File: src/rtl/match_enumerator.sv
// Sequential match enumerator: accepts a CAM match vector and emits the index
// of every set bit, one per output handshake, in the configured priority order.
module match_enumerator #(
  parameter int  WIDTH     = 32,
  parameter bit  MSB_FIRST = 1'b0,
  localparam int IDX_W     = $clog2(WIDTH)
) (
  input  logic             clk_i,
  input  logic             rst_i,
  input  logic             in_valid_i,
  output logic             in_ready_o,
  input  logic [WIDTH-1:0] in_data_i,
  output logic             out_valid_o,
  input  logic             out_ready_i,
  output logic [IDX_W-1:0] out_idx_o,
  output logic             out_last_o,
  output logic             out_empty_o
);

  typedef enum logic [1:0] {IDLE, ENUM, EMPTY} state_e;

  state_e           state_q, state_d;
  logic [WIDTH-1:0] pending_q, pending_d;
  logic [IDX_W-1:0] enc_idx;
  logic [WIDTH-1:0] pending_clr;
  logic             single;

  // Last match wins, so scan away from the priority end.
  always_comb begin
    enc_idx = '0;
    for (int i = 0; i < WIDTH; i++) begin
      if (MSB_FIRST) begin
        if (pending_q[i]) enc_idx = IDX_W'(i);
      end else begin
        if (pending_q[WIDTH-1-i]) enc_idx = IDX_W'(WIDTH-1-i);
      end
    end
  end

  assign pending_clr = pending_q & ~(WIDTH'(1) << enc_idx);
  assign single      = (pending_q != '0) && ((pending_q & (pending_q - WIDTH'(1))) == '0);

  assign in_ready_o  = (state_q == IDLE);
  assign out_valid_o = (state_q != IDLE);
  assign out_idx_o   = (state_q == ENUM) ? enc_idx : '0;
  assign out_last_o  = ((state_q == ENUM) && single) || (state_q == EMPTY);
  assign out_empty_o = (state_q == EMPTY);

  always_comb begin
    state_d   = state_q;
    pending_d = pending_q;
    case (state_q)
      IDLE: begin
        if (in_valid_i) begin
          if (|in_data_i) begin
            pending_d = in_data_i;
            state_d   = ENUM;
          end else begin
            state_d   = EMPTY;
          end
        end
      end
      ENUM: begin
        if (out_ready_i) begin
          pending_d = pending_clr;
          if (single) state_d = IDLE;
        end
      end
      EMPTY: begin
        if (out_ready_i) state_d = IDLE;
      end
      default: state_d = IDLE;
    endcase
  end

  always_ff @(posedge clk_i) begin
    if (rst_i) begin
      state_q   <= IDLE;
      pending_q <= '0;
    end else begin
      state_q   <= state_d;
      pending_q <= pending_d;
    end
  end

endmodule

File: config.mk
export PLATFORM = ihp-sg13g2
export DESIGN_NAME = match_enumerator
export DESIGN_NICKNAME = d
export VERILOG_FILES = /design/src/rtl/match_enumerator.sv
export SDC_FILE = /design/constraint.sdc
export NUM_CORES = 1
export LEC_CHECK = 0
export ABC_CLOCK_PERIOD_IN_PS = 2200
export BUFFER_PORTS_ARGS = -buffer_cell sg13g2_buf_4
export CAP_MARGIN = 20
export CORE_ASPECT_RATIO = 1.5
export CORE_UTILIZATION = 40
export DETAILED_ROUTE_END_ITERATION = 10
export PLACE_DENSITY = 0.68
export SLEW_MARGIN = 20
export SYNTH_ARGS = -nofsm -noshare
export SYNTH_HDL_FRONTEND = slang
export SYNTH_SLANG_ARGS = --single-unit
File: constraint.sdc
create_clock -name clk_i -period 2.2 [get_ports clk_i]
set_input_delay 0.11 -clock clk_i [delete_from_list [all_inputs] [get_ports clk_i]]
set_output_delay 0.11 -clock clk_i [all_outputs]
set_load 0.005 [all_outputs]
==> results of run 1 <==
[sequential cells by signal, summed over array words and instances (netlist names)]
signal     flops
pending_q     32
state_q        2
[power by group]
part	switching [uW]	total [uW]	internal, uW
clock	166	324	158
combinational	377	633	256
sequential	41.6	927	885
total	584	1880	1300
[what timing repair did]
action	in CTS	in global routing
setup buffers	10	11
endpoints found under the setup margin	1	1
endpoints found under the hold margin	0	0
resized for setup	9	16
pin swaps	9	22
cloned	0	0
[per-layer routing]
layer | routed length [um] | global-route usage, %
Metal4 | 1750 | 2.10
Metal2 | 7390 | 26.2
Metal3 | 5160 | 11.8
Metal5 | 43 | 0
[worst max-delay path, delay by kind of cell (launching register included)]
kind,cells,cell delay (ns)
flip-flops,1,0.23
buffers and inverters,2,0.22
AO/OA/AOI/OAI,2,0.28
XOR/XNOR,1,0.12
AND/OR/NAND/NOR,6,1.06
[metrics by stage]
step,cells,cell area (sq um)
2_1_floorplan,416,5180
3_3_place_gp,478,5950
3_5_place_dp,478,5950
4_1_cts,503,6220
5_1_grt,514,6370
6_report,514,6370
[worst min-delay path by stage]
stage	start	end	slack [ns]	depth (start not counted)
5_1_grt	rst_i	pending_q[27]	0.02	2
2_1_floorplan	in_data_i[2]	pending_q[2]	0.21	2
3_3_place_gp	rst_i	pending_q[27]	0.29	2
6_report	rst_i	pending_q[27]	0.04	2
3_5_place_dp	in_data_i[17]	pending_q[17]	0.29	3
4_1_cts	rst_i	pending_q[27]	0.03	2
[cells by family (layout without fill, tap and decap cells)]
| kind of cell | count (synthesis) | count (layout) |
|---|---|---|
| other | 1 | 34 |
| AO/OA/AOI/OAI | 121 | 121 |
| XOR/XNOR | 1 | 1 |
| buffers and inverters | 39 | 137 |
| AND/OR/NAND/NOR | 187 | 187 |
| flip-flops | 34 | 34 |
[synth_stat cells (all sizes together)]
cell    instances  area share [%]
a21o           15             3.9
a21oi          32             5.9
a221oi         10             2.9
a22oi          28             6.1
and2            5            0.92
and3            2            0.51
and4            3            0.88
buf            19             3.1
dfrbpq         34              34
inv            20             2.3
nand2          37             5.5
nand2b          8             1.5
nand3           8             1.5
nand3b          4             1.0
nand4           7             1.5
nor2           54             7.9
nor2b           9             1.7
nor3           15             3.0
nor4           23             6.6
o21ai          36             6.6
or2            10             1.8
or4             2            0.59
tiehi           1            0.15
xor2            1            0.29
[area by class of cell]
cell class                 instances  area share, %
sequential                        34           26.4
timing repair buffer             102           17.4
tie                               34           3.87
inverter                          20           1.77
clock inverter                     6          0.513
multi-input combinational        309           48.0
clock buffer                       9           2.05
==> reports/qor.yml, run 1 <==
status: "finished with violations"
violations: "setup timing"
timing.hold.ws_ns: 0.0377
die_area_sq_um: 21500
grt_start_max_net_pins: 9
vias: 3476
gp_congestion: 0.567
final_common_cell: "buf_4"
synth_area_sq_um: 4940
drive_gt1_share_pct: 18.7
grt_pass1_wl_um: 22000
fillers: 724
drtPass1Iterations: 5
critical_path.startpoint_type: "register"
core_sq_um: 11900
cts_sinks: 34
synth-compound-area-share_pct: 25.4
cap_violations: 0
critical_path_class: "reg2out"
cts-root-buf: "buf_4"
diodes: 0
die_h_um: 171
rrSetupSlack_ns: 0.24
area_growth_syn_to_layout_pct: 28.8
taps: 0
worst_pin_slew_ns: 0.348
final_core_util_pct: 53.3
grt_overflow: 0
setup.worst_path.end: "out_last_o"
clk_latency_ns: 0.24
htreeDepth: 3
drc: 0
crit_top_cell: "nor4_2"
wire_per_inst_um: 27.9
final_cell_mix: "buf_4 (55), nor2_1 (54), buf_1 (46)"
wl_um: 14300
crit_path_start: "pending_q[27]"
postSynthCellCount: 383
ys.warnings.count: 1
drv_slew: 0
regArea_sq_um: 1680
yosysSeqAreaShare_pct: 33.7
setup_violations: 1
cts_buffers: 9
die_x_um: 126
hold_viol: 0
ant_nets: 0
post_synth_num_cell_types: 31
initialDrtViolationCount: 305
hp-class: "in2reg"
cts_tree: "built"
r2r_cells: 11
total_power_uw: 1880
min_period_ns: 2.24
finalCritPeriodShare_pct: 102
muxShareOfSynthArea_pct: 0
ios: 45
max_stage_delay_ns: 0.23
grt_usage_pct: 9.47
critPathMaxFanout: 5
synth_seq_cells: 34
synth_comb_area_leader: "simple AND/OR/NAND/NOR gates"
cts_hold_buf: 0
power_density_nw_per_um2: 296
post-place-ws_ns: 0.112
fmax_ghz: 0.446
r2r_end: "state_q[0]"
synthXorXnorAreaFrac_pct: 0.294
vias_per_cell: 6.76
worst_ep_required_time_ns: 2.09
setup_slack_ns: -0.0426
antenna_found_initial: 0
peakVddDrop_mv: 2.68
cp-end-kind: "primary output"
r2r-start: "pending_q[27]"
rsz0062_at_grt: "true"
start_util_pct: 41.4
multi_input_area_sq_um: 3060
row_count: 35
cp_slowest_cell: "dfrbpq_1"
p_leak_uw: 0.373
worstPathCellList: "buf_1 > nor4_2 > nand3b_1 > nor3_1 > xor2_1 > a21o_1 > nor4_2 > nand4_1 > nor4_2 > a21o_1 > buf_4"
cts_buffer_depth: 2
relSlewSlack_pct: 86.1
clk_pin_slew_ns: 0.05
drv_fanout: 0
avgSynthCellArea_sq_um: 12.9
cp.arrival_ns: 2.13
dp_hpwl_um: 11500
nets: 546
yosys.area_share.simple_pct: 35.1
finClkSkew_ns: 0.00780
portBuffers: 44
tns_ns: -0.0426
grt_pass1_vias: 3325
(Power assumes the default switching activity.)
==> inputs of run 2 (changes only) <==
CORE_MARGIN = 25   (was not set)
MAX_ROUTING_LAYER = Metal4   (was not set)
==> run 2 against run 1 <==
Against the previous run: register-to-register slack worse by 0.11 ns; maximum frequency down 2.6%; first-iteration DRC count up 24%; combinational power up 9.8%; clock power about the same; sequential share of layout area down 1.0 points; highest routed layer is now Metal4; the run still ends with setup timing unresolved; sequential power down 0.4%; cell count up 5.8%; count of clock-buffer cells in the layout unchanged; flip-flop and latch count unchanged.
==> reports/qor.yml, run 2 (synthesized netlist as in run 1, its figures left out) <==
worst_ep_required_time_ns: 2.09  # about the same
fmax_ghz: 0.434  # -2.6%
dp_hpwl_um: 12200  # +6.0%
min_period_ns: 2.30  # +0.0603 ns
wire_per_inst_um: 28.5  # +2.0%
hp-class: "in2reg"
final_cell_mix: "buf_1 (69), buf_4 (55), nor2_1 (53)"
setup_violations: 1  # unchanged
clk_pin_slew_ns: 0.04  # about the same
taps: 0  # unchanged
wl_um: 15500  # +8.0%
drc: 0  # unchanged
cts_buffer_depth: 2  # unchanged
worst_pin_slew_ns: 0.394  # +0.0463 ns
core_sq_um: 11900  # unchanged
timing.hold.ws_ns: 0.0326  # -0.00515 ns
grt_pass1_wl_um: 23000  # +4.5%
pwr-share-comb_pct: 35.8  # +2.2 points
cts_buffers: 9  # unchanged
switchingPower_uw: 615  # +5.3%
cts_sinks: 34  # unchanged
wl_metal2_um: 7520  # +1.7%
rrSetupSlack_ns: 0.13  # -0.11 ns
intPower_uw: 1330  # +2.1%
largest_register_ffs: 32  # unchanged
min_path_cells: 2  # unchanged
violations: "setup timing"
hold_viol: 0  # unchanged
p_leak_uw: 0.358  # -3.9%
min_from: "rst_i"
finalCritPeriodShare_pct: 105  # +2.7 points
cap_violations: 0  # unchanged
post-place-ws_ns: 0.0885  # -0.0233 ns
grt_start_max_net_pins: 9  # unchanged
cts_tree: "built"
clk_latency_ns: 0.24  # about the same
critical_path.startpoint_type: "register"
dr_wl_metal3_um: 5330  # +3.4%
final_common_cell: "buf_1"
ant_nets: 0  # unchanged
rsz0062_at_grt: "true"
cts_hold_buf: 0  # unchanged
grt_usage_pct: 11.2  # +1.7 points
cp_slowest_cell: "dfrbpq_1"
total_power_uw: 1940  # +3.1%
cpLargestDelayFamily: "simple AND/OR/NAND/NOR gates"
switching_share_pct: 31.7  # +0.66 points
r2r-start: "pending_q[12]"
die_x_um: 141  # +12%
antenna_found_initial: 0  # unchanged
status: "finished with violations"
stdcell_count: 544  # +5.8%
ios: 45  # unchanged
fillers: 719  # -0.69%
area_growth_syn_to_layout_pct: 33.9
htreeDepth: 3  # unchanged
pwr-share-seq_pct: 47.5  # -1.7 points
die_area_sq_um: 26200  # +22%
relSlewSlack_pct: 84.3  # -1.8 points
drv_fanout: 0  # unchanged
largestRegisters: "pending_q x32, state_q x2"
tns_ns: -0.103  # -0.0603 ns
crit_buf_inv: 3  # +1
cp-end-kind: "primary output"
vias: 3643  # +4.8%
critical_path_class: "reg2out"
clkPwrFrac_pct: 16.7  # -0.5 points
die_h_um: 186  # +8.8%
nets: 576  # +5.5%
cts-root-buf: "buf_4"
start_util_pct: 41.4  # unchanged
crit_top_cell: "nor4_2"
grt_overflow: 0  # unchanged
dpl.cell_count: 491  # +2.7%
routed-wl-metal4_um: 2640  # +51%
diodes: 0  # unchanged
drive_gt1_share_pct: 19.9  # +1.2 points
finClkSkew_ns: 0.00970  # +0.00190 ns
vias_per_cell: 6.70  # -0.98%
setup_slack_ns: -0.103  # -0.0603 ns
min_to: "pending_q[24]"
critPathMaxFanout: 6  # +1
grt_pass1_vias: 3422  # +2.9%
largest_register: "pending_q"
r2r_end: "state_q[0]"
initialDrtViolationCount: 377  # +24%
worstPathCellList: "nor4_2 > nand4_1 > buf_2 > buf_2 > nor3_2 > xor2_1 > a21o_1 > nor4_2 > nand4_1 > nor4_2 > a21o_1 > buf_4"
peakVddDrop_mv: 2.66  # -0.65%
gp_congestion: 0.866  # +53%
drv_slew: 0  # unchanged
cp.arrival_ns: 2.19  # +0.06 ns
row_count: 35  # unchanged
r2r_cells: 13  # +2
portBuffers: 44  # unchanged
drtPass1Iterations: 4  # -1
power_density_nw_per_um2: 293  # -0.81%
max_stage_delay_ns: 0.24  # about the same
run 2: worst register-to-register path, stage by stage (launching register included):
cell      delay, ns
dfrbpq_1       0.24
nor4_2         0.23
nand4_1        0.20
buf_2          0.13
buf_2          0.08
nor3_2         0.12
xor2_1         0.11
a21o_1         0.14
nor4_2         0.10
nand4_1        0.17
nor4_2         0.21
buf_1          0.11
buf_1          0.08
a21oi_2        0.06
run 2: per-stage QoR:
| stage | instance area (sq um) | util [%] |
|---|---|---|
| floorplan | 5180 | - |
| global placement | 6040 | 50.6 |
| detailed placement | 6040 | 50.6 |
| CTS | 6440 | 54.0 |
| global route | 6620 | 55.4 |
| finish | 6620 | 55.4 |
run 2: timing repair:
item	in CTS	in global routing
endpoints found under the setup margin	1	2
resized for setup	22	16
pin swaps	12	15
setup buffers	22	20
run 2: per-layer routing:
metal | share of wire [%] | global-route usage, %
Metal4 | 17 | 2.81
Metal5 | 0 | -
Metal2 | 49 | 21.2
Metal3 | 34 | 10.0
run 2: layout make-up:
class / instances / area [sq um] / area share [%]
clock buffer: 9 / 131 / 1.97
clock inverter: 6 / 32.7 / 0.493
inverter: 20 / 112 / 1.70
multi-input combinational: 309 / 3090 / 46.7
sequential: 34 / 1680 / 25.4
tie: 34 / 247 / 3.73
timing repair buffer: 132 / 1320 / 20.0
run 2: worst max-delay path by stage:
| stage | to | start | cells after the start | slack (ns) |
|---|---|---|---|---|
| 6_report | out_last_o | pending_q[12] | 12 | -0.10 |
| 4_1_cts | out_last_o | pending_q[8] | 13 | 0.0008 |
| 2_1_floorplan | out_last_o | pending_q[0] | 10 | 0.47 |
| 3_3_place_gp | out_last_o | pending_q[1] | 11 | 0.13 |
| 3_5_place_dp | out_last_o | pending_q[8] | 11 | 0.09 |
| 5_1_grt | out_last_o | pending_q[3] | 13 | -0.23 |
run 2: power by group through the flow:
stage	logic, uW	clock network [uW]	registers [uW]
2_1_floorplan	364	0	918
3_3_place_gp	571	0	927
3_5_place_dp	572	0	927
4_1_cts	625	331	920
5_1_grt	747	360	926
6_report	695	324	923
==> inputs of run 3 (changes only) <==
ABC_AREA = 1   (was not set)
ABC_CLOCK_PERIOD_IN_PS = 2920   (was 2200)
clock period = 2.92 ns   (was 2.2 ns; I/O delays follow)
==> run 3 against run 2 <==
Against the previous run: area after synthesis rose by 7.0%; clock skew about the same; setup slack better by 0.14 ns; worst hold slack better by 0.019 ns; sequential share of layout area grew 0.25 points; die area increased by 4.8%; combinational power rose to 2.7 times the previous value; global-route usage is 1.5 points lower; critical endpoint unchanged; via count fell by 5.2%; the flow now finishes without violations; critical path depth grew 29.
==> reports/qor.yml, run 3 <==
die_h_um: 191  # +2.5%
drv_fanout: 0  # unchanged
busiest_layer: "Metal2"
yosysSeqAreaShare_pct: 31.5  # -2.2 points
synth_most_common_cell: "nand2_1"
finClkSkew_ns: 0.00985  # +0.000152 ns
worst_ep_required_time_ns: 2.77  # +0.68 ns
grt_overflow: 0  # unchanged
hp-class: "in2reg"
placed_area_sq_um: 6220  # +2.9%
synth-main-ff-cell: "dfrbpq_1"
ant_nets: 0  # unchanged
fin_area_sq_um: 6520  # -1.5%
drtPass1Iterations: 5  # +1
synth_area_sq_um: 5290  # +7.0%
grt_pass1_wl_um: 21100  # -8.1%
nets: 599  # +4.0%
die_x_um: 144  # +2.2%
min_period_ns: 2.88
post-place-ws_ns: 0.204  # +0.116 ns
multi_input_area_sq_um: 3130  # +1.2%
wl_um: 13400  # -13%
cp_slowest_cell: "dfrbpq_2"
avgSynthCellArea_sq_um: 11.6  # -9.8%
core_sq_um: 12700  # +6.1%
ys.warnings.count: 1  # unchanged
antenna_found_initial: 0  # unchanged
final_common_cell: "nand2_1"
grt_usage_pct: 9.68  # -1.5 points
grt_pass1_vias: 3314  # -3.2%
cts-root-buf: "buf_4"
setup_slack_ns: 0.0404  # +0.143 ns
wl_metal2_um: 7410  # -1.3%
max_stage_delay_ns: 0.20  # -0.04 ns
critical_path_class: "reg2out"
critPathMaxFanout: 4  # -2
setup_violations: 0  # -1
cts_tree: "built"
switching_share_pct: 46.7  # +15 points
fmax_ghz: 0.347
relSlewSlack_pct: 87.1  # +2.9 points
regArea_sq_um: 1670  # -0.54%
grtUsagemetal3_pct: 8.87  # -1.2 points
htreeDepth: 3  # unchanged
total_power_uw: 3050  # +57%
dr_wl_metal3_um: 4750  # -11%
synth_commonest_cells: "nand2_1 (71), inv_1 (60), a21oi_1 (56), nand2_2 (39), o21ai_1 (37)"
rsz0062_at_grt: "true"
p_leak_uw: 0.408  # +14%
row_count: 36  # +2.9%
drv_slew: 0  # unchanged
fillers: 782  # +8.8%
start_util_pct: 41.7  # +0.32 points
cp-end-kind: "primary output"
critical_path.startpoint_type: "register"
grt_util_metal4_pct: 0.532  # -2.3 points
clkPwrFrac_pct: 7.8  # -8.9 points
grt_start_max_net_pins: 9  # unchanged
cts_sinks: 34  # unchanged
tns_ns: 0  # +0.103 ns
clk_latency_ns: 0.24  # about the same
diodes: 0  # unchanged
portBuffers: 44  # unchanged
cp.arrival_ns: 2.73  # +0.54 ns
initialDrtViolationCount: 255  # -32%
gp_congestion: 0.666  # -23%
grt_use_metal2_pct: 19.8  # -1.3 points
yosysTopAreaCell: "dfrbpq_1"
cts_hold_buf: 0  # unchanged
finalCritPeriodShare_pct: 98.6
cap_violations: 0  # unchanged
final_cell_mix: "nand2_1 (67), inv_1 (65), buf_4 (54)"
cts_buffer_depth: 2  # unchanged
hold_viol: 0  # unchanged
die_area_sq_um: 27500  # +4.8%
power_density_nw_per_um2: 468  # +59%
peakVddDrop_mv: 8.27  # +210%
largest_register_ffs: 32  # unchanged
cts_buffers: 9  # unchanged
ys_top_cells_by_area: "dfrbpq_1 (31%), nand2_1 (9.7%), a21oi_1 (9.6%)"
switchingPower_uw: 1430  # +130%
pwr-share-comb_pct: 61.8  # +26 points
area_growth_syn_to_layout_pct: 23.3
postSynthCellCount: 454  # +19%
drive_gt1_share_pct: 21.9  # +2.0 points
wire_per_inst_um: 23.7  # -17%
largest_register: "pending_q"
netlist.area_leader.share_pct: 31.5  # -2.2 points
clk_pin_slew_ns: 0.04  # about the same
drc: 0  # unchanged
intPower_uw: 1620  # +22%
routed-wl-metal4_um: 1260  # -52%
largestRegisters: "pending_q x32, state_q x2"
pwr-share-seq_pct: 30.4  # -17 points
ios: 45  # unchanged
worst_pin_slew_ns: 0.323  # -0.0716 ns
vias: 3454  # -5.2%
dp_hpwl_um: 11200  # -7.9%
crit_top_cell: "nand2_2"
taps: 0  # unchanged
timing.hold.ws_ns: 0.0513  # +0.0187 ns
post_synth_num_cell_types: 26  # -16%
synth_seq_cells: 34  # unchanged
vias_per_cell: 6.09  # -9.0%
status: "finished, final reports clean"
[run 3: cell types whose count changed after synthesis, sizes merged, moves of 6 or more]
cell,before,now
a22oi,28,1
nor3,15,7
a221oi,10,0
nand2b,8,1
a21o,15,21
nor4,23,13
a21oi,32,58
inv,20,62
nand3,8,25
nor2,54,43
or2,10,0
nand2,37,110
[run 3: repair_timing]
action,4_1_cts,5_1_grt
gates resized for setup,2,13
pin swaps,2,5
setup endpoints to repair,1,3
gates cloned,0,0
setup buffers,5,6
[run 3: metrics by stage]
step / std cells / util, %
final: 567 / 51.4
after global routing: 567 / 51.4
after CTS: 561 / 50.7
after detailed placement: 541 / 49.1
after global placement: 541 / 49.1
after floorplan: 487 / -
[run 3: kinds of logic after synthesis]
family	count (synthesis)	share of synthesized area, %
compound gates	117	21.7
buf+inv	85	10.1
flops	34	31.5
other cells	1	0.137
simple gates	217	36.6
[run 3: critical path, delay by kind of cell (launching register included)]
family,cells,cell delay (ns)
compound gates,2,0.19
simple gates,36,1.81
buf+inv,3,0.23
flops,1,0.20
[run 3: path summary, 6_finish.rpt]
path,startpoint,cells after the start,endpoint,slack [ns]
worst min-delay path,rst_i,2,pending_q[27],0.05
worst min register to register,pending_q[23],2,pending_q[23],0.32
worst max register to register,pending_q[30],43,state_q[1],0.28
worst max-delay path,pending_q[30],41,out_last_o,0.04
[run 3: power by group through the flow]
stage / Combinational [uW] / Sequential (uW) / Clock [uW]
6_report: 1880 / 926 / 239
5_1_grt: 2080 / 939 / 269
4_1_cts: 1780 / 923 / 249
3_5_place_dp: 1750 / 932 / 0
3_3_place_gp: 1750 / 928 / 0
2_1_floorplan: 1300 / 895 / 0
[run 3: area by class of cell]
cell class	instances	share of cell area, %
multi-input combinational	334	48.0
sequential	34	25.6
timing repair buffer	88	14.8
inverter	62	5.26
tie	34	3.79
clock buffer	9	2.00
clock inverter	6	0.501
[run 3: per-layer routing]
metal / share of wire, % / up-vias
Metal5: 0 / -
Metal4: 9.4 / 0
Metal3: 35 / 180
Metal2: 55 / 1569
Metal1: - / 1705
